`config.mk`:
```
export PLATFORM = ihp-sg13g2
export DESIGN_NAME = phy_rx_destripe
export DESIGN_NICKNAME = d
export VERILOG_FILES = /design/src/rtl/phy_rx_destripe.sv
export SDC_FILE = /design/constraint.sdc
export NUM_CORES = 1
export LEC_CHECK = 0
export ABC_AREA = 1
export BUFFER_PORTS_ARGS = -buffer_cell sg13g2_buf_2
export CAP_MARGIN = 20
export CORE_ASPECT_RATIO = 1.75
export CORE_MARGIN = 35
export CORE_UTILIZATION = 50
export CTS_CLUSTER_DIAMETER = 150
export DETAILED_ROUTE_END_ITERATION = 8
export PLACE_DENSITY = 0.82
export REMOVE_ABC_BUFFERS = 1
export SLEW_MARGIN = 20
export SYNTH_ARGS = -nofsm -noshare
export SYNTH_HDL_FRONTEND = slang
export SYNTH_SLANG_ARGS = --single-unit
```
`constraint.sdc`:
```
create_clock -name clk -period 1.05 [get_ports clk]
set_clock_uncertainty 0.2 [all_clocks]
set_input_delay 0.105 -clock clk [delete_from_list [all_inputs] [get_ports clk]]
set_output_delay 0.105 -clock clk [all_outputs]
set_load 0.05 [all_outputs]
```
`src/rtl/phy_rx_destripe.sv`:
```
// ============================================================================
// Module   : phy_rx_destripe
// Purpose  : 4-lane PHY receive de-striper; COM-based alignment and
//            registered lane-word reassembly. Optional PHY_RX_ERR_CNT_EN
//            adds a saturating err_count output.
// Revision : 1.0 - initial release
// ============================================================================
`default_nettype none

module phy_rx_destripe #(
  parameter logic [7:0] COM_SYM   = 8'hBC,
  parameter logic [7:0] SKP_SYM   = 8'h1C,
  parameter logic [7:0] PAD_SYM   = 8'hF7,
  parameter int         LOCK_COMS = 2
) (
  input  logic       clk,
  input  logic       reset,
  input  logic [7:0] data_in,
  input  logic       k_in,
  input  logic       valid_in,
  output logic [7:0] Out0,
  output logic [7:0] Out1,
  output logic [7:0] Out2,
  output logic [7:0] Out3,
  output logic       valid0,
  output logic       valid1,
  output logic       valid2,
  output logic       valid3,
  output logic       group_strobe,
  output logic       locked,
  output logic       align_err
`ifdef PHY_RX_ERR_CNT_EN
  ,
  output logic [7:0] err_count
`endif
);

  localparam logic [3:0] c_LOCK = 4'(LOCK_COMS);

  typedef enum logic [1:0] {
    ST_SEARCH = 2'd0,
    ST_ALIGN  = 2'd1,
    ST_LOCKED = 2'd2
  } state_t;

  state_t     r_state;
  logic [1:0] r_slot;
  logic [3:0] r_com_cnt;
  logic [7:0] r_sh0, r_sh1, r_sh2;
  logic [2:0] r_shv;

  logic       w_is_com;
  logic       w_is_skp;
  logic       w_is_fill;
  logic       w_fill_v;
  logic [3:0] w_com_inc;
  logic       w_err_evt;

  assign w_is_com  = valid_in && k_in && (data_in == COM_SYM);
  assign w_is_skp  = valid_in && k_in && (data_in == SKP_SYM);
  // PAD_SYM and any unrecognised K-character both occupy a slot as invalid.
  assign w_is_fill = valid_in && !w_is_com && !w_is_skp;
  assign w_fill_v  = !k_in;
  assign w_com_inc = (r_com_cnt >= c_LOCK) ? c_LOCK : r_com_cnt + 4'd1;
  assign w_err_evt = w_is_com && (r_slot != 2'd0) &&
                     ((r_state == ST_ALIGN) || (r_state == ST_LOCKED));
  assign locked    = (r_state == ST_LOCKED);

  always_ff @(posedge clk) begin
    if (!reset) begin
      r_state      <= ST_SEARCH;
      r_slot       <= 2'd0;
      r_com_cnt    <= 4'd0;
      r_sh0        <= 8'h00;
      r_sh1        <= 8'h00;
      r_sh2        <= 8'h00;
      r_shv        <= 3'b000;
      Out0         <= 8'h00;
      Out1         <= 8'h00;
      Out2         <= 8'h00;
      Out3         <= 8'h00;
      valid0       <= 1'b0;
      valid1       <= 1'b0;
      valid2       <= 1'b0;
      valid3       <= 1'b0;
      group_strobe <= 1'b0;
      align_err    <= 1'b0;
    end else begin
      group_strobe <= 1'b0;
      align_err    <= 1'b0;
      if (w_is_com) begin
        case (r_state)
          ST_SEARCH: begin
            r_com_cnt <= 4'd1;
            r_slot    <= 2'd0;
            r_state   <= (c_LOCK == 4'd1) ? ST_LOCKED : ST_ALIGN;
          end
          ST_ALIGN: begin
            if (r_slot == 2'd0) begin
              r_com_cnt <= w_com_inc;
              if (w_com_inc == c_LOCK) r_state <= ST_LOCKED;
            end else begin
              r_state   <= ST_SEARCH;
              r_com_cnt <= 4'd0;
              r_slot    <= 2'd0;
            end
          end
          ST_LOCKED: begin
            if (r_slot != 2'd0) begin
              align_err <= 1'b1;
              r_state   <= ST_ALIGN;
              r_com_cnt <= 4'd1;
              r_slot    <= 2'd0;
            end
          end
          default: r_state <= ST_SEARCH;
        endcase
      end else if (w_is_fill && (r_state != ST_SEARCH)) begin
        r_slot <= r_slot + 2'd1;
        case (r_slot)
          2'd0: begin r_sh0 <= data_in; r_shv[0] <= w_fill_v; end
          2'd1: begin r_sh1 <= data_in; r_shv[1] <= w_fill_v; end
          2'd2: begin r_sh2 <= data_in; r_shv[2] <= w_fill_v; end
          default: begin
            // Slot 3 bypasses the shadow straight into the output word.
            if (r_state == ST_LOCKED) begin
              Out0         <= r_sh0;
              Out1         <= r_sh1;
              Out2         <= r_sh2;
              Out3         <= data_in;
              valid0       <= r_shv[0];
              valid1       <= r_shv[1];
              valid2       <= r_shv[2];
              valid3       <= w_fill_v;
              group_strobe <= 1'b1;
            end
          end
        endcase
      end
    end
  end

`ifdef PHY_RX_ERR_CNT_EN
  logic [7:0] r_err_count;

  always_ff @(posedge clk) begin
    if (!reset) begin
      r_err_count <= 8'h00;
    end else if (w_err_evt && (r_err_count != 8'hFF)) begin
      r_err_count <= r_err_count + 8'd1;
    end
  end

  assign err_count = r_err_count;
`else
  logic w_unused_err;
  assign w_unused_err = w_err_evt;
`endif

endmodule

`default_nettype wire
```
Word level (Yosys, flattened, before mapping):

Cells that the tools add are included.

* memory bits (read-only): 0
* memory bits (writable): 0
* latch bits: 0
* memories: 0
* word-level logic and storage cells: 78
* register bits: 73

* muxes and demuxes: 15
* div/mod/pow operators: 0
* equality and inequality tests: 12
* reductions and logical operators: 25
* add/subtract/negate cells: 2
* shift-type cells: 0
* order comparisons: 1
* bitwise logic cells: 4
* multipliers: 0

Operators by type and width (count)
* $reduce_and A3 Y1: 6
* $mux W2: 7
* $mux W4: 3
* $pmux W2 S3: 2
* $pmux W4 S3: 1
* $eq A8 B5 Y1 const B: 1
* $eq A8 B8 Y1 const B: 1
* $reduce_and A4 Y1: 2
* $logic_and A1 B1 Y1: 6
* $ne A3 B2 Y1 const B: 2
* $reduce_bool A2 Y1: 3
* $reduce_or A6 Y1: 1
* $add A4 B1 Y4 const B: 1
* $eq A2 B1 Y1 const B: 2
* $eq A2 B2 Y1 const B: 2
* $eq A4 B2 Y1 const B: 1
* $ge A4 B2 Y1 const B: 1
* $logic_not A2 Y1: 2
* $ne A4 B2 Y1 const B: 1
* $not A1 Y1: 4
* $logic_not A1 Y1: 3
* $ne A3 B3 Y1 const B: 1
* $reduce_bool A3 Y1: 1
* $reduce_or A3 Y1: 1
* 3 further kinds: 4

Depth between registers and ports, before layout:

* word-level depth: 8
* mapped depth: 12
* mapped depth without buffers: 10

Worst setup path after synthesis:

Ideal clock, no wire load.

* kind: register to register
* start: register r_state[1]
* end: register Out1[1]
* library setup time: 0.128 ns
* arrival time: 1.220 ns
* data required time: 0.722 ns
* cell stages (with the launch flop): 10
* clock period less this slack: 1.548 ns
* path slack: -0.498 ns
* path buffers: 2
* cell sequence: dfrbpq_1 > inv_4 > nor2_1 > inv_1 > nor2_1 > nor2b_2 > buf_8 > buf_8 > nor2_1 > nor3_2

* elaborated cells on any way between the ends: 4
* those cells by class: eq/ne (1); reduce/logical (3)

RTL lines
* from (decl): RTL line 46 `state_t r_state;`
* from (signal assigned): RTL line 96 `r_state <= (c_LOCK == 4'd1) ? ST_LOCKED : ST_ALIGN;`
* $eq A2 B2 Y1
* via locked: RTL line 30 `output logic locked,`
* $reduce_and A4 Y1 (no line)
* to (signal assigned): RTL line 128 `Out1 <= r_sh1;`
* to (decl): RTL line 22 `output logic [7:0] Out1,`

The timed path passes the listed nets, and every way through them passes these cells.
A chain may end at the register's enable or synchronous reset.

Final worst setup path:

* start: register r_state[1]
* end: register Out1[2]

* longest elaborated chain between the ends: 3
* elaborated cells on any way between the ends: 4
* those cells by class: eq/ne (1); reduce/logical (3)

RTL lines
* $reduce_bool A2 Y1: RTL line 118 `end else if (w_is_fill && (r_state != ST_SEARCH)) begin`
* $logic_and A1 B1 Y1: RTL line 118
* $reduce_and A4 Y1 (no line) (*)

Mark *: on every way between the ends. The rest lies on a longest branch, timed or not.

==> metrics.json <==
{
  "synthesis": {
    "yosysWarnings": 1,
    "synthDominantAreaCellType": "sg13g2_dfrbpq_1",
    "synth-seq-area-share": 0.550,
    "synth_top_cell_area_share": 0.550,
    "synthCells": 354,
    "ys_seq_elements": 71,
    "synth.top_cells.by_area": "sg13g2_dfrbpq_1 55%, sg13g2_nor3_2 7.5%, sg13g2_nor2_1 7.0%, sg13g2_nor2_2 5.7%, sg13g2_nor3_1 4.0%",
    "postSynthAreaPerCell_um2": 17.9,
    "syn_std_cell_area_um2": 6320,
    "synthFlopType": "sg13g2_dfrbpq_1",
    "synthDistinctLibCells": 27
  },
  "clock_network": {
    "cts-root-to-sink-buffers": 2,
    "clk_latency_ns": 0.29,
    "cts-buffers-inserted": 17,
    "tritoncts": "built",
    "ctsHtreeMaxLevel": 4,
    "root_buffer": "sg13g2_buf_8",
    "worst_setup_hold_path_clk_slew_ns": 0.03,
    "cts_num_sinks": 71
  },
  "die": {
    "tap_cells": 0,
    "dieArea_um2": 33900,
    "pin_count": 51,
    "overall_die_height_um": 219,
    "rows": 38,
    "design.core.area_um2": 12100,
    "die_w_um": 155,
    "floorplan.initialDensity": 0.521
  },
  "place": {
    "io_buf_count": 50,
    "dp_hpwl_um": 9960,
    "gpl.final_weighted_congestion": 0.497,
    "numPlacedInstances": 532
  },
  "worst_setup_path": {
    "worstSetupStartpointType": "flop",
    "critical_path.max_fanout": 6,
    "worst_ep_required_time_ns": 1.01,
    "worst-setup-path-type": "reg -> reg",
    "arrival_ns": 1.17,
    "crit_path_end_kind": "flop"
  },
  "finish": {
    "synthToLayoutAreaGrowth_pct": 52.2,
    "layout.cells.non_filler": 583,
    "share_of_post_route_cells_with_drive_strength_above_1": 0.468,
    "number_of_antenna_diodes": 0,
    "layout_commonest_cell": "sg13g2_tiehi",
    "most-common-layout-cells": "71 x sg13g2_tiehi, 67 x sg13g2_dfrbpq_1, 63 x sg13g2_buf_2",
    "finish.net_count": 588
  },
  "hold_path": {
    "hold_path.class": "in -> reg"
  },
  "drt": {
    "drt_pre_antenna_iters": 4,
    "drt-initial-drc-count": 255,
    "num_vias": 3308,
    "route.detailed.drc": 0,
    "route.detailed.wl_per_inst_um": 27.7,
    "route.antenna.remaining_nets": 0,
    "avgViaCountPerCell": 5.67,
    "route.final.wire_length_um": 16200
  },
  "sta": {
    "grt_setup_unrepaired": "true",
    "final_max_slew_viol_count": 0,
    "fin_crit_sh": 1.16,
    "fin_setup_tns_ns": -8.31,
    "smallest_setup_slack_after_layout_ns": -0.163,
    "fin_crit_ns": 1.21,
    "maxClockFrequency_ghz": 0.825,
    "hold_violations": 0,
    "worstMarginPinSlew_ns": 0.200,
    "max-slew-margin-rel": 0.920,
    "drv_fanout": 1,
    "final_setup_violation_count": 71
  },
  "global_routing": {
    "grt_antenna_before_repair": 0,
    "grt.total_usage": 0.0602,
    "grt_overflow_total": 0,
    "via_count_of_the_first_global_routing_pass": 3176,
    "grt_start_max_net_pins": 17,
    "grt_pass1_wl_um": 22500
  },
  "power_and_ir_drop": {
    "ir_worst_vdd_v": 0.00420,
    "static-leakage-power_nw": 257,
    "powerDensity_nw_per_um2": 738
  },
  "status": {
    "failing_checks": "max-fanout violations, negative setup slack",
    "result_of_the_run": "finished, violations left"
  },
  "job": {
    "timing.max_cap.violations": 0
  }
}
==> power by group <==
group          internal [mW]  switching, mW
combinational         0.0636          0.122
clock                   2.30          0.954
sequential              3.66       0.000508
==> worst max-delay path: stages (launching register included) <==
cell and delay, ns:
sg13g2_dfrbpq_2 0.20, sg13g2_inv_4 0.03, sg13g2_nor2_2 0.07, sg13g2_inv_2 0.04, sg13g2_nor2_2 0.05, sg13g2_nor2b_2 0.13
sg13g2_buf_8 0.12, sg13g2_buf_2 0.10, sg13g2_nor2_1 0.04, sg13g2_nor3_2 0.10
==> worst paths after layout <==
path,startpoint,to,slack [ns],cells past startpoint
min,valid_in,valid1,0.09,8
min reg2reg,r_com_cnt[1],r_com_cnt[1],0.10,2
max,r_state[1],Out1[2],-0.16,9
max reg2reg,r_state[1],Out1[2],-0.16,9
==> through the flow <==
stage	setup slack [ns]	hold slack, ns	power, mW	cell area, µm²	util
floorplan	-0.929	-0.00944	3.75	6520	-
global placement	-0.190	0.0761	3.83	7760	0.640
detailed placement	-0.227	0.0856	3.83	7760	0.640
CTS	-0.113	0.0755	7.11	9390	0.774
global route	-0.209	0.0971	7.25	9620	0.793
finish	-0.163	0.0936	7.11	9620	0.793
==> flip-flops by register name (all words and copies together) (netlist names) <==
register	cells
Out3	8
r_shv	3
r_com_cnt	2
r_sh0	8
group_strobe	1
Out1	8
r_state	2
r_sh1	8
r_sh2	8
Out2	8
valid0	1
align_err	1
r_slot	2
valid2	1
Out0	8
valid1	1
valid3	1
==> timing repair <==
action,4_1_cts,5_1_grt
endpoints found under the hold margin,37,0
gates resized for setup,92,34
setup buffers,17,4
setup endpoints to repair,71,72
pin swaps,33,30
hold buffers,11,0
==> routing by layer <==
metal / GRT usage / routed length, µm
Metal2: 0.176 / 9340
Metal3: 0.0747 / 5670
Metal4: 0.000259 / 1130
Metal5: 0 / 24
==> cell families (layout without fill, tap and decap cells) <==
| group | Yosys count | count (layout) | share of synthesized area |
|---|---|---|---|
| flip-flops | 71 | 71 | 0.550 |
| buffers and inverters | 34 | 193 | 0.0700 |
| AND/OR/NAND/NOR | 224 | 224 | 0.342 |
| AO/OA/AOI/OAI | 23 | 23 | 0.0339 |
| XOR/XNOR | 1 | 1 | 0.00230 |
| other | 1 | 71 | 0.00115 |
==> final cells by class <==
class                   instances  area [µm²]
flip-flops and latches         71        3490
clock buffers                  17         749
multi-input cells             248        2800
clock inverters                 9        49.0
tie cells                      71         515
inverters                      18         154
fillers                       417        2510
repair buffers                149        1870
==> cells in the mapped netlist, types with 4 or more instances <==
master            n
sg13g2_buf_8      4
sg13g2_buf_1      7
sg13g2_nor3_2    29
sg13g2_a21oi_1   20
sg13g2_dfrbpq_1  71
sg13g2_nand3_1   20
sg13g2_nor2_2    33
sg13g2_nand2_2    7
sg13g2_nor2_1    61
sg13g2_nor2b_1    7
sg13g2_nor3_1    28
sg13g2_nand2_1   32
sg13g2_inv_1     13
(Power assumes the default switching activity.)
